[config.mk]
export PLATFORM = ihp-sg13g2
export DESIGN_NAME = wb_spi_req_slave
export DESIGN_NICKNAME = d
export VERILOG_FILES = /design/src/rtl/spi_buf_pkg.sv /design/src/rtl/wb_spi_poll_timer.sv /design/src/rtl/wb_spi_req_slave.sv
export SDC_FILE = /design/constraint.sdc
export NUM_CORES = 1
export LEC_CHECK = 0
export BUFFER_PORTS_ARGS = -buffer_cell sg13g2_buf_4
export CAP_MARGIN = 15
export CORE_UTILIZATION = 25
export CTS_CLUSTER_SIZE = 7
export DETAILED_ROUTE_END_ITERATION = 8
export GPL_ROUTABILITY_DRIVEN = 0
export PLACE_DENSITY = 0.53
export SYNTH_ARGS = -nofsm -noshare
export SYNTH_HDL_FRONTEND = slang
export SYNTH_SLANG_ARGS = --single-unit
[constraint.sdc]
create_clock -name clk -period 2 [get_ports clk]
set_input_delay 0.2 -clock clk [delete_from_list [all_inputs] [get_ports clk]]
set_output_delay 0.2 -clock clk [all_outputs]
set_load 0.03 [all_outputs]
[src/rtl/spi_buf_pkg.sv]
// Request-buffer command word layout and slave FSM states, shared by the WB
// request slave and the SPI master that executes the commands.
package spi_buf_pkg;

  localparam int BIT_DONE = 31;
  localparam int BIT_PEND = 30;
  localparam int BIT_RD   = 29;
  localparam int DATA_HI  = 14;
  localparam int DATA_LO  = 7;
  localparam int ADDR_HI  = 6;

  typedef enum logic [2:0] {
    ST_IDLE,
    ST_ISSUE,
    ST_WAIT,
    ST_POLL,
    ST_RELEASE,
    ST_ACK
  } state_e;

  // Pending command word; the read flag selects the SPI direction.
  function automatic logic [31:0] make_cmd(input logic       rd,
                                           input logic [7:0] data,
                                           input logic [6:0] addr);
    logic [31:0] w;
    w                   = '0;
    w[BIT_PEND]         = 1'b1;
    w[BIT_RD]           = rd;
    w[DATA_HI:DATA_LO]  = data;
    w[ADDR_HI:0]        = addr;
    return w;
  endfunction

endpackage

[src/rtl/wb_spi_poll_timer.sv]
// Poll timeout counter: cleared before polling starts, counts poll cycles and
// flags the last permitted one.
module wb_spi_poll_timer #(
  parameter int unsigned TIMEOUT_CYC = 65535
) (
  input  logic clk,
  input  logic rst,
  input  logic clr_i,
  input  logic en_i,
  output logic expired_o
);

  localparam logic [15:0] LAST_CNT = 16'(TIMEOUT_CYC - 1);

  logic [15:0] count_q;
  logic [15:0] count_d;

  // Counter saturates on its last value; expired_o marks the final poll cycle.
  assign expired_o = (count_q == LAST_CNT);

  always_comb begin
    // NOTE: every always_comb output gets a default first so no latch is inferred.
    count_d = count_q;
    if (clr_i) begin
      count_d = '0;
    end else if (en_i && !expired_o) begin
      count_d = count_q + 16'd1;
    end
  end

  // NOTE: sequential state uses non-blocking assignments only.
  always_ff @(posedge clk or posedge rst) begin
    if (rst) begin
      count_q <= '0;
    end else begin
      count_q <= count_d;
    end
  end

endmodule

[src/rtl/wb_spi_req_slave.sv]
// Wishbone classic slave that turns each access into a command word in the
// shared request buffer, polls the slot for completion, frees it and acks.
module wb_spi_req_slave
  import spi_buf_pkg::*;
#(
  parameter int          BUF_AW      = 8,
  parameter int unsigned TIMEOUT_CYC = 65535
) (
  input  logic              clk,
  input  logic              rst,
  input  logic              wb_cyc_i,
  input  logic              wb_stb_i,
  input  logic              wb_we_i,
  input  logic [8:0]        wb_adr_i,
  input  logic [3:0]        wb_sel_i,
  input  logic [31:0]       wb_dat_i,
  output logic [31:0]       wb_dat_o,
  output logic              wb_ack_o,
  output logic              wb_err_o,
  output logic [BUF_AW-1:0] buf_addra,
  output logic [31:0]       buf_dina,
  output logic              buf_wea,
  input  logic [31:0]       buf_douta,
  output logic              busy_o
);

  state_e              state_q,     state_d;
  logic [BUF_AW-1:0]   ptr_q,       ptr_d;
  logic                we_q,        we_d;
  logic [6:0]          addr_q,      addr_d;
  logic [7:0]          data_q,      data_d;
  logic                fail_q,      fail_d;
  logic [7:0]          rd_byte_q,   rd_byte_d;
  logic [31:0]         wb_dat_q,    wb_dat_d;
  logic                ack_q,       ack_d;
  logic                err_q,       err_d;
  logic [BUF_AW-1:0]   buf_addra_q, buf_addra_d;
  logic [31:0]         buf_dina_q,  buf_dina_d;
  logic                buf_wea_q,   buf_wea_d;
  logic                busy_q,      busy_d;
  logic                tmr_expired;

  logic unused_inputs;
  assign unused_inputs = ^{wb_adr_i[1:0], wb_sel_i[3:1], wb_dat_i[31:8],
                           buf_douta[30:15], buf_douta[6:0]};

  wb_spi_poll_timer #(
    .TIMEOUT_CYC (TIMEOUT_CYC)
  ) u_poll_timer (
    .clk       (clk),
    .rst       (rst),
    .clr_i     (state_q == ST_WAIT),
    .en_i      (state_q == ST_POLL),
    .expired_o (tmr_expired)
  );

  always_comb begin
    state_d     = state_q;
    ptr_d       = ptr_q;
    we_d        = we_q;
    addr_d      = addr_q;
    data_d      = data_q;
    fail_d      = fail_q;
    rd_byte_d   = rd_byte_q;
    buf_addra_d = buf_addra_q;

    unique case (state_q)
      ST_IDLE: begin
        if (wb_cyc_i && wb_stb_i) begin
          we_d        = wb_we_i;
          addr_d      = wb_adr_i[8:2];
          data_d      = wb_we_i ? wb_dat_i[7:0] : 8'h00;
          fail_d      = 1'b0;
          rd_byte_d   = 8'h00;
          buf_addra_d = ptr_q;
          // A write with no byte lane enabled has nothing to send to SPI.
          state_d     = (wb_we_i && !wb_sel_i[0]) ? ST_ACK : ST_ISSUE;
        end
      end
      ST_ISSUE: begin
        ptr_d   = ptr_q + BUF_AW'(1);
        state_d = ST_WAIT;
      end
      ST_WAIT: begin
        state_d = ST_POLL;
      end
      ST_POLL: begin
        if (buf_douta[BIT_DONE]) begin
          rd_byte_d = buf_douta[DATA_HI:DATA_LO];
          state_d   = ST_RELEASE;
        end else if (tmr_expired) begin
          fail_d  = 1'b1;
          state_d = ST_RELEASE;
        end
      end
      ST_RELEASE: begin
        state_d = ST_ACK;
      end
      ST_ACK: begin
        state_d = ST_IDLE;
      end
      default: begin
        state_d = ST_IDLE;
      end
    endcase

    // Outputs are decoded from the next state so they register in step with it.
    buf_wea_d  = (state_d == ST_ISSUE) || (state_d == ST_RELEASE);
    buf_dina_d = (state_d == ST_ISSUE) ? make_cmd(!we_d, data_d, addr_d) : 32'h0;
    ack_d      = (state_d == ST_ACK) && wb_cyc_i && !fail_d;
    err_d      = (state_d == ST_ACK) && wb_cyc_i && fail_d;
    wb_dat_d   = ((state_d == ST_ACK) && !we_d) ? {24'h0, rd_byte_d} : 32'h0;
    busy_d     = (state_d != ST_IDLE);
  end

  // The request buffer sits outside this block, so reset never touches its
  // contents; a slot pending at reset stays pending.
  always_ff @(posedge clk or posedge rst) begin
    if (rst) begin
      state_q     <= ST_IDLE;
      ptr_q       <= '0;
      we_q        <= 1'b0;
      addr_q      <= '0;
      data_q      <= '0;
      fail_q      <= 1'b0;
      rd_byte_q   <= '0;
      wb_dat_q    <= '0;
      ack_q       <= 1'b0;
      err_q       <= 1'b0;
      buf_addra_q <= '0;
      buf_dina_q  <= '0;
      buf_wea_q   <= 1'b0;
      busy_q      <= 1'b0;
    end else begin
      state_q     <= state_d;
      ptr_q       <= ptr_d;
      we_q        <= we_d;
      addr_q      <= addr_d;
      data_q      <= data_d;
      fail_q      <= fail_d;
      rd_byte_q   <= rd_byte_d;
      wb_dat_q    <= wb_dat_d;
      ack_q       <= ack_d;
      err_q       <= err_d;
      buf_addra_q <= buf_addra_d;
      buf_dina_q  <= buf_dina_d;
      buf_wea_q   <= buf_wea_d;
      busy_q      <= busy_d;
    end
  end

  assign wb_dat_o  = wb_dat_q;
  assign wb_ack_o  = ack_q;
  assign wb_err_o  = err_q;
  assign buf_addra = buf_addra_q;
  assign buf_dina  = buf_dina_q;
  assign buf_wea   = buf_wea_q;
  assign busy_o    = busy_q;

endmodule
* Yosys cells after proc, flatten, opt, wreduce, memory -nomap -nowiden
Cells that the tools add are included.
** Word-level totals
- Input port bits :: 82
- Logic and storage cells :: 64
- Flip-flop bits (word level) :: 103
** Operators by class
- $add $sub $neg :: 2
- Multiplexer cells :: 23
- Reductions and logical operators :: 16
- Equality and inequality tests :: 8
** Operators by type and width (count)
- 8-bit 2-to-1 mux :: 6
- 16-bit 2-to-1 mux :: 2
- 31-bit 2-to-1 mux :: 1
- 16-bit by 1-bit adder with 16-bit output, second input constant :: 1
- 16-bit equality test, second input constant :: 1
- 8-bit case mux with 2 select lines :: 1
- 3-bit case mux with 5 select lines :: 1
- 7-bit 2-to-1 mux :: 2
- 3-bit 2-to-1 mux :: 4
- 3-bit equality test, second input constant :: 3
- 8-bit by 1-bit adder with 8-bit output, second input constant :: 1
- 1-bit logical AND :: 7
- 3-bit by 1-bit equality test with 1-bit output, second input constant :: 2
- 3-bit by 2-bit equality test with 1-bit output, second input constant :: 2
- 1-bit 2-to-1 mux :: 5
- 1-bit zero test :: 4
- 3-bit zero test :: 1
- 3-bit nonzero test :: 1
- 1-bit case mux with 2 select lines :: 1
- 2-bit AND reduction :: 1
- 2-bit nonzero test :: 1
- 1-bit logical OR :: 1

* Longest topological paths before layout
Gate-level depths: netlist of run 1.
- Word-level depth :: 8
- Gate-level depth with buffers :: 8

* Cells and area by module
Synthesis of run 1 repeated with hierarchy kept, for this count alone.
** Unflattened totals
- Cell total of the unflattened synthesis :: 326
- Area, all modules :: 5971.2 um^2
** Modules (own cells, without submodules)
- wb_spi_req_slave :: seq. area each 2841.4 um^2, times used 1, area each 4390.8 um^2, cells an instance 232
- wb_spi_poll_timer :: seq. area each 783.8 um^2, times used 1, area each 1580.3 um^2, cells an instance 94

* Worst setup path after synthesis of run 1
Ideal clock, no wire load.
- Kind :: reg-to-reg
- Start point :: register state_q[2]
- End point :: register u_poll_timer.count_q[15]
- Library setup time :: 0.123 ns
- Clock period less this slack :: 1.077 ns
- Stages on the path, launching flop included :: 8
- Arrival time :: 0.954 ns
- Path slack :: 0.923 ns
- Required time :: 1.877 ns
- Buffers on the path :: 2
- Path through :: dfrbpq_1 -> buf_8 -> nand3b_1 -> buf_4 -> nor4_2 -> nand4_1 -> xor2_1 -> nor2_1
** On the way
- Cells in the longest elaborated chain, start to end :: 3
- Elaborated cells between the ends (all ways) :: 5
** RTL lines
- start: declaration :: RTL line wb_spi_req_slave.sv:27 : state_e state_q, state_d;
- start signal: assignment :: RTL line wb_spi_req_slave.sv:135 : state_q <= state_d;
- 3-bit by 2-bit equality test with 1-bit output :: RTL line wb_spi_req_slave.sv:53 : .en_i (state_q == ST_POLL),
- 1-bit logical AND :: RTL line wb_spi_poll_timer.sv:26 : end else if (en_i && !expired_o) begin
- 2-bit nonzero test (no line)
- end signal: assignment :: RTL line wb_spi_poll_timer.sv:36 : count_q <= count_d;
- end: declaration :: RTL line wb_spi_poll_timer.sv:15 : logic [15:0] count_q;
Parallel ways exist; a longest one is shown, timed or not.
A chain may end at the register's enable or synchronous reset.

* Worst setup path after layout of run 1
- Start point :: register state_q[0]
- End point :: register we_q
** On the way
- Cells in the longest elaborated chain, start to end :: 2
** RTL lines
- 3-bit zero test :: RTL line wb_spi_req_slave.sv:67 : unique case (state_q)
- 1-bit 2-to-1 mux :: RTL line wb_spi_req_slave.sv:67
- net we_d :: RTL line wb_spi_req_slave.sv:29 : logic we_q, we_d;
- end signal: assignment :: RTL line wb_spi_req_slave.sv:137 : we_q <= we_d;
- end: declaration :: RTL line wb_spi_req_slave.sv:29
The timed path passes the listed nets, and every way through them passes these cells.

==> results.json, run 1 <==
{
  "outcome": "finished, violations left",
  "violations": "max-fanout violations",
  "p_per_area_mw_per_mm2": 663,
  "grt_antenna_before_repair": 0,
  "rsz0062_at_grt": "false",
  "synth-seq-area-share_pct": 62.3,
  "grt.overflow.total": 0,
  "dr_wl_metal4_um": 70,
  "h-tree-depth": 4,
  "min_period_ns": 1.51,
  "worstReg2RegEnd": "we_q$_DFF_PP0_",
  "drv_cap": 0,
  "grt_pass1_vias": 2920,
  "fin_setup_tns_ns": 0,
  "leakage_nw": 1200,
  "whs_path_depth": 2,
  "numCtsBuffers": 17,
  "num_tap_cells": 0,
  "post_cts_resized": 0,
  "nNetsFinal": 540,
  "die-area_sq_mm": 0.0409,
  "initialDrtViolationCount": 100,
  "numPortBuffers": 66,
  "highest_layer": "Metal4",
  "fanout_violations": 1,
  "syn_inst": 355,
  "setup_slack_ns": 0.493,
  "vdd_ir_drop_max_mv": 6.10,
  "start_util_pct": 25.8,
  "die_w_um": 202,
  "ys_ff_latch": 89,
  "ys_types": 32,
  "fin_hold_ws_ns": 0.0584,
  "dp.final_hpwl_mm": 10.2,
  "drive_gt1_share_pct": 19.4,
  "layout.cells.non_filler": 463,
  "startpoint_type": "flip-flop",
  "synth_area_per_cell_sq_um": 19.7,
  "r2r_start": "state_q[0]$_DFF_PP0_",
  "cts_tree": "built",
  "relSlewSlack_pct": 83.0,
  "vias": 2594,
  "n_antenna_cell": 0,
  "clock_latency_ns": 0.30,
  "grt_max_degree": 17,
  "cp.required_ns": 2.18,
  "dp_slack_ns": 0.492,
  "cp-end-kind": "flip-flop",
  "reg2reg_setup_slack_ns": 0.49,
  "hold_violations": 0,
  "drc": 0,
  "seq_area_sq_mm": 0.00436,
  "cp_max_fo": 8,
  "clk_pin_slew_worst_paths_ns": 0.03,
  "tightestPinTransition_ns": 0.425,
  "setup_violations": 0,
  "hold_path_class": "input port to flip-flop",
  "grt_pass1_wl_mm": 20.3,
  "clk_path_buf_depth": 2,
  "multi_input_area_sq_mm": 0.00205,
  "hp-start": "wb_we_i",
  "skew_ns": 0.00301,
  "dr_wl_metal3_mm": 6.25,
  "cts_root_buffer": "buf_8",
  "clock-sinks": 89,
  "cts_hold_buf": 0,
  "die_h_um": 202,
  "reg2regPathDepth": 6,
  "dp_cells": 439,
  "fmax_mhz": 663,
  "path_class": "flip-flop to flip-flop",
  "core-area_sq_mm": 0.0271,
  "synth-main-ff-cell": "dfrbpq_1",
  "via_per_inst": 5.60,
  "ios": 158,
  "fillCellCount": 1746,
  "final_max_slew_viol_count": 0,
  "total_power_w": 0.00581,
  "hold-path-endpoint": "buf_dina[29]$_DFF_PP0_",
  "first_pass_iters": 4,
  "post_cts.repair.setup_buffers": 0,
  "finalWirelength_mm": 12.9,
  "yosysWarnings": 1,
  "drt-metal2-wl_mm": 6.54,
  "ant_nets": 0,
  "arrival_ns": 1.69,
  "area_growth_pct": 25.2,
  "finalCritPeriodShare_pct": 75.4,
  "syn_area_sq_mm": 0.00699,
  "row_count": 43,
  "avgRoutedWirePerCell_um": 27.8,
  "grt_usage_pct": 4.41
}
==> synth_stat cells (all sizes together), types with 3 or more instances <==
| library cell | count | area [sq um] |
|---|---|---|
| and3 | 3 | 38.1 |
| nand3 | 23 | 209 |
| nand2b | 4 | 36.3 |
| nor4 | 4 | 65.3 |
| xor2 | 6 | 87.1 |
| a21oi | 12 | 109 |
| nand4 | 6 | 65.3 |
| and2 | 21 | 191 |
| dfrbpq | 89 | 4360 |
| inv | 15 | 83.5 |
| nor3 | 11 | 107 |
| nand3b | 3 | 38.1 |
| o21ai | 16 | 145 |
| mux2 | 16 | 290 |
| nand2 | 34 | 250 |
| nor2 | 16 | 116 |
| xnor2 | 9 | 131 |
| a21o | 9 | 114 |
| buf | 52 | 492 |
==> worst max-delay path, stage by stage (launching register included) <==
cell	delay (ns)
dfrbpq_1	0.18
buf_1	0.15
inv_1	0.13
nand3_1	0.39
buf_2	0.25
buf_2	0.15
mux2_1	0.15
==> layout by cell type (no fill, tap or decap), drive strengths merged <==
| master | n |
|---|---|
| nand3 | 23 |
| xor2 | 6 |
| nand2b | 4 |
| dfrbpq | 89 |
| nor4 | 4 |
| a21o | 9 |
| buf | 115 |
| nor2 | 16 |
| inv | 22 |
| a221oi | 1 |
| and2 | 21 |
| nand3b | 3 |
| or2 | 1 |
| xnor2 | 9 |
| tielo | 39 |
| nand2 | 34 |
| and4 | 1 |
| o21ai | 16 |
| and3 | 3 |
| a21oi | 12 |
| mux2 | 16 |
| nor2b | 1 |
| or3 | 1 |
| nor3 | 11 |
| nand4 | 6 |
==> flip-flops by register name, indices dropped and copies added (netlist names), 3 cells and up <==
| signal | count |
|---|---|
| ptr_q | 8 |
| addr_q | 7 |
| wb_dat_o | 8 |
| data_q | 8 |
| buf_addra | 8 |
| state_q | 3 |
| rd_byte_q | 8 |
| buf_dina | 17 |
| u_poll_timer.count_q | 16 |
==> power breakdown <==
group | switching (W) | internal, W | total [W]
Sequential | 0.000119 | 0.00298 | 0.00310
Clock | 0.000549 | 0.00121 | 0.00176
Combinational | 0.000545 | 0.000406 | 0.000952
Total | 0.00121 | 0.00459 | 0.00581
==> final cells by class <==
cell class | count | area share, %
Timing Repair Buffer | 98 | 13.6
Tie cell | 39 | 3.23
Clock inverter | 7 | 0.435
Sequential cell | 89 | 49.8
Multi-Input combinational cell | 198 | 23.4
Inverter | 15 | 0.953
Clock buffer | 17 | 8.55
==> layer usage <==
metal,vias to the layer above,GRT usage [%]
Metal3,22,7.55
Metal1,1390,-
Metal5,-,0
Metal4,0,0
Metal2,1182,10.4
==> how the worst max path moves through the flow <==
stage	to	from	slack (ns)
after floorplan	addr_q[0]$_DFF_PP0_	rst	0.05
after CTS	we_q$_DFF_PP0_	state_q[0]$_DFF_PP0_	0.47
after detailed placement	buf_addra[7]$_DFFE_PP0P_	state_q[0]$_DFF_PP0_	0.49
after global routing	u_poll_timer.count_q[11]$_DFFE_PP0P_	state_q[1]$_DFF_PP0_	0.34
after global placement	we_q$_DFF_PP0_	state_q[0]$_DFF_PP0_	0.51
final	we_q$_DFF_PP0_	state_q[0]$_DFF_PP0_	0.49
==> cell families after synthesis <==
logic type / synth area share [%]
AO/OA/AOI/OAI: 5.47
XOR/XNOR: 3.11
buffers and inverters: 8.22
flip-flops: 62.3
multiplexers: 4.15
other: 0.104
AND/OR/NAND/NOR: 16.6
==> stage by stage <==
step | utilization, % | instance area [sq um]
floorplan | - | 7270
global placement | 29.4 | 7970
detailed placement | 29.4 | 7970
CTS | 32.4 | 8760
global route | 32.4 | 8760
finish | 32.4 | 8760
No activity file was read; power rests on OpenSTA's default activity.
==> run 2, diff against run 1 <==
--- a/config.mk
+++ b/config.mk
@@ -11,7 +11,7 @@
 export CTS_CLUSTER_SIZE = 7
 export DETAILED_ROUTE_END_ITERATION = 8
 export GPL_ROUTABILITY_DRIVEN = 0
-export PLACE_DENSITY = 0.53
+export PLACE_DENSITY = 0.51
 export SYNTH_ARGS = -nofsm -noshare
 export SYNTH_HDL_FRONTEND = slang
 export SYNTH_SLANG_ARGS = --single-unit
==> constraint.sdc (replaced) <==
create_clock -name clk -period 1.45 [get_ports clk]
set_input_delay 0.145 -clock clk [delete_from_list [all_inputs] [get_ports clk]]
set_output_delay 0.145 -clock clk [all_outputs]
set_load 0.03 [all_outputs]
==> results.json, run 2 (synthesis gave the netlist of run 1 again) <==
{
  "hp-start": "buf_douta[7]",
  "dp_cells": 446,
  "ant_nets": 0,
  "violations": "max-fanout violations",
  "cp.required_ns": 1.63,
  "post_cts.repair.setup_buffers": 0,
  "n_antenna_cell": 0,
  "die_h_um": 202,
  "grt_max_degree": 17,
  "hold-path-endpoint": "rd_byte_q[0]$_DFF_PP0_",
  "skew_ns": 0.00530,
  "cp-end-kind": "flip-flop",
  "grt_pass1_wl_mm": 19.9,
  "via_per_inst": 5.52,
  "tightestPinTransition_ns": 0.298,
  "worstReg2RegEnd": "buf_dina[11]$_DFF_PP0_",
  "r2r_start": "state_q[2]$_DFF_PP0_",
  "startpoint_type": "flip-flop",
  "final_max_slew_viol_count": 0,
  "cts_root_buffer": "buf_8",
  "cp_max_fo": 8,
  "clk_pin_slew_worst_paths_ns": 0.03,
  "largest_register_ffs": 17,
  "avgRoutedWirePerCell_um": 26.8,
  "numCtsBuffers": 17,
  "fmax_mhz": 748,
  "intPower_w": 0.00637,
  "grt_antenna_before_repair": 0,
  "setup_violations": 0,
  "reg2reg_setup_slack_ns": 0.11,
  "drive_gt1_share_pct": 20.6,
  "finalWirelength_mm": 12.6,
  "whs_path_depth": 3,
  "hold_path_class": "input port to flip-flop",
  "arrival_ns": 1.51,
  "fin_setup_tns_ns": 0,
  "path_class": "flip-flop to flip-flop",
  "area_growth_pct": 26.8,
  "row_count": 43,
  "first_pass_iters": 4,
  "post_cts_resized": 0,
  "total_power_w": 0.00804,
  "initialDrtViolationCount": 51,
  "h-tree-depth": 4,
  "multi_input_area_sq_mm": 0.00205,
  "numPortBuffers": 66,
  "clock-sinks": 89,
  "vias": 2601,
  "min_period_ns": 1.34,
  "p_sw_w": 0.00167,
  "dpl_cell_area_sq_mm": 0.00807,
  "stdcell_area_sq_mm": 0.00887,
  "clock_latency_ns": 0.29,
  "seq_area_sq_mm": 0.00436,
  "layout.cells.non_filler": 471,
  "die_w_um": 202,
  "p_per_area_mw_per_mm2": 906,
  "finalCritPeriodShare_pct": 92.2,
  "start_util_pct": 25.8,
  "outcome": "finished, violations left",
  "fanout_violations": 1,
  "cts_tree": "built",
  "drv_cap": 0,
  "fillCellCount": 1751,
  "dp.final_hpwl_mm": 10.2,
  "reg2regPathDepth": 7,
  "rsz0062_at_grt": "false",
  "grt_usage_pct": 4.31,
  "ios": 158,
  "p_comb_share_pct": 16.7,
  "clk_path_buf_depth": 2,
  "hold_violations": 0,
  "core-area_sq_mm": 0.0271,
  "fin_hold_ws_ns": 0.0253,
  "leakage_nw": 1190,
  "switching_share_pct": 20.8,
  "nNetsFinal": 548,
  "vdd_ir_drop_max_mv": 6.96,
  "seqPwrFrac_pct": 53.4,
  "num_tap_cells": 0,
  "grt_pass1_vias": 2930,
  "grt.overflow.total": 0,
  "relSlewSlack_pct": 88.1,
  "layout_commonest_cell": "dfrbpq_1",
  "p_clk_share_pct": 29.9,
  "die-area_sq_mm": 0.0409,
  "drc": 0,
  "final_cell_mix": "dfrbpq_1 (89), buf_4 (69), tielo (39), nand2_1 (33), buf_1 (31)"
}
-- run 2: changes by cell type in the layout (fill, tap and decap cells not counted), sizes merged --
cell / delta
dlygate4sd3: +1
buf: +7
-- run 2: what timing repair did --
item,in CTS,in global routing
hold buffers,1,0
endpoints found under the setup margin,0,0
hold endpoints to repair,1,0
-- run 2: cell type report --
type                            count  area share, %
Clock buffer                       17           8.45
Clock inverter                      7          0.430
Inverter                           15          0.961
Multi-Input combinational cell    198           23.1
Sequential cell                    89           49.2
Tie cell                           39           3.19
Timing Repair Buffer              106           14.7
-- run 2: worst max path at each step --
| stage | to | start | cells past startpoint | slack, ns |
|---|---|---|---|---|
| 2_1_floorplan | addr_q[0]$_DFF_PP0_ | rst | 1 | 0.32 |
| 3_3_place_gp | buf_dina[13]$_DFF_PP0_ | state_q[2]$_DFF_PP0_ | 7 | 0.15 |
| 3_5_place_dp | buf_dina[9]$_DFF_PP0_ | state_q[2]$_DFF_PP0_ | 7 | 0.14 |
| 4_1_cts | buf_dina[13]$_DFF_PP0_ | state_q[2]$_DFF_PP0_ | 7 | 0.12 |
| 5_1_grt | buf_dina[13]$_DFF_PP0_ | state_q[2]$_DFF_PP0_ | 7 | 0.02 |
| 6_report | buf_dina[11]$_DFF_PP0_ | state_q[2]$_DFF_PP0_ | 7 | 0.11 |
-- run 2: worst max-delay path, stage by stage, from the launching register on --
cell and delay (ns):
dfrbpq_1 0.23, buf_1 0.12, nor4_2 0.20, buf_2 0.16, buf_1 0.17, buf_1 0.16
o21ai_1 0.10, and2_1 0.09
-- run 2: metal layers --
| metal | routed length, um | share of wire, % | global-route usage, % |
|---|---|---|---|
| Metal2 | 6360 | 50 | 9.84 |
| Metal3 | 6220 | 49 | 7.60 |
| Metal4 | 42 | 0.33 | 0 |
| Metal5 | 0 | 0 | 0 |
-- run 2: per-stage QoR --
stage | setup slack [ns] | utilization, %
after global routing | 0.0244 | 32.8
after floorplan | 0.321 | -
after CTS | 0.124 | 32.8
after global placement | 0.153 | 29.8
after detailed placement | 0.139 | 29.8
final | 0.113 | 32.8
-- run 2: power groups by stage --
stage	sequential, W	combinational, W	clock [W]
finish	0.00429	0.00134	0.00240
global route	0.00433	0.00150	0.00255
CTS	0.00429	0.00136	0.00245
detailed placement	0.00433	0.00135	0
global placement	0.00432	0.00133	0
floorplan	0.00439	0.000885	0
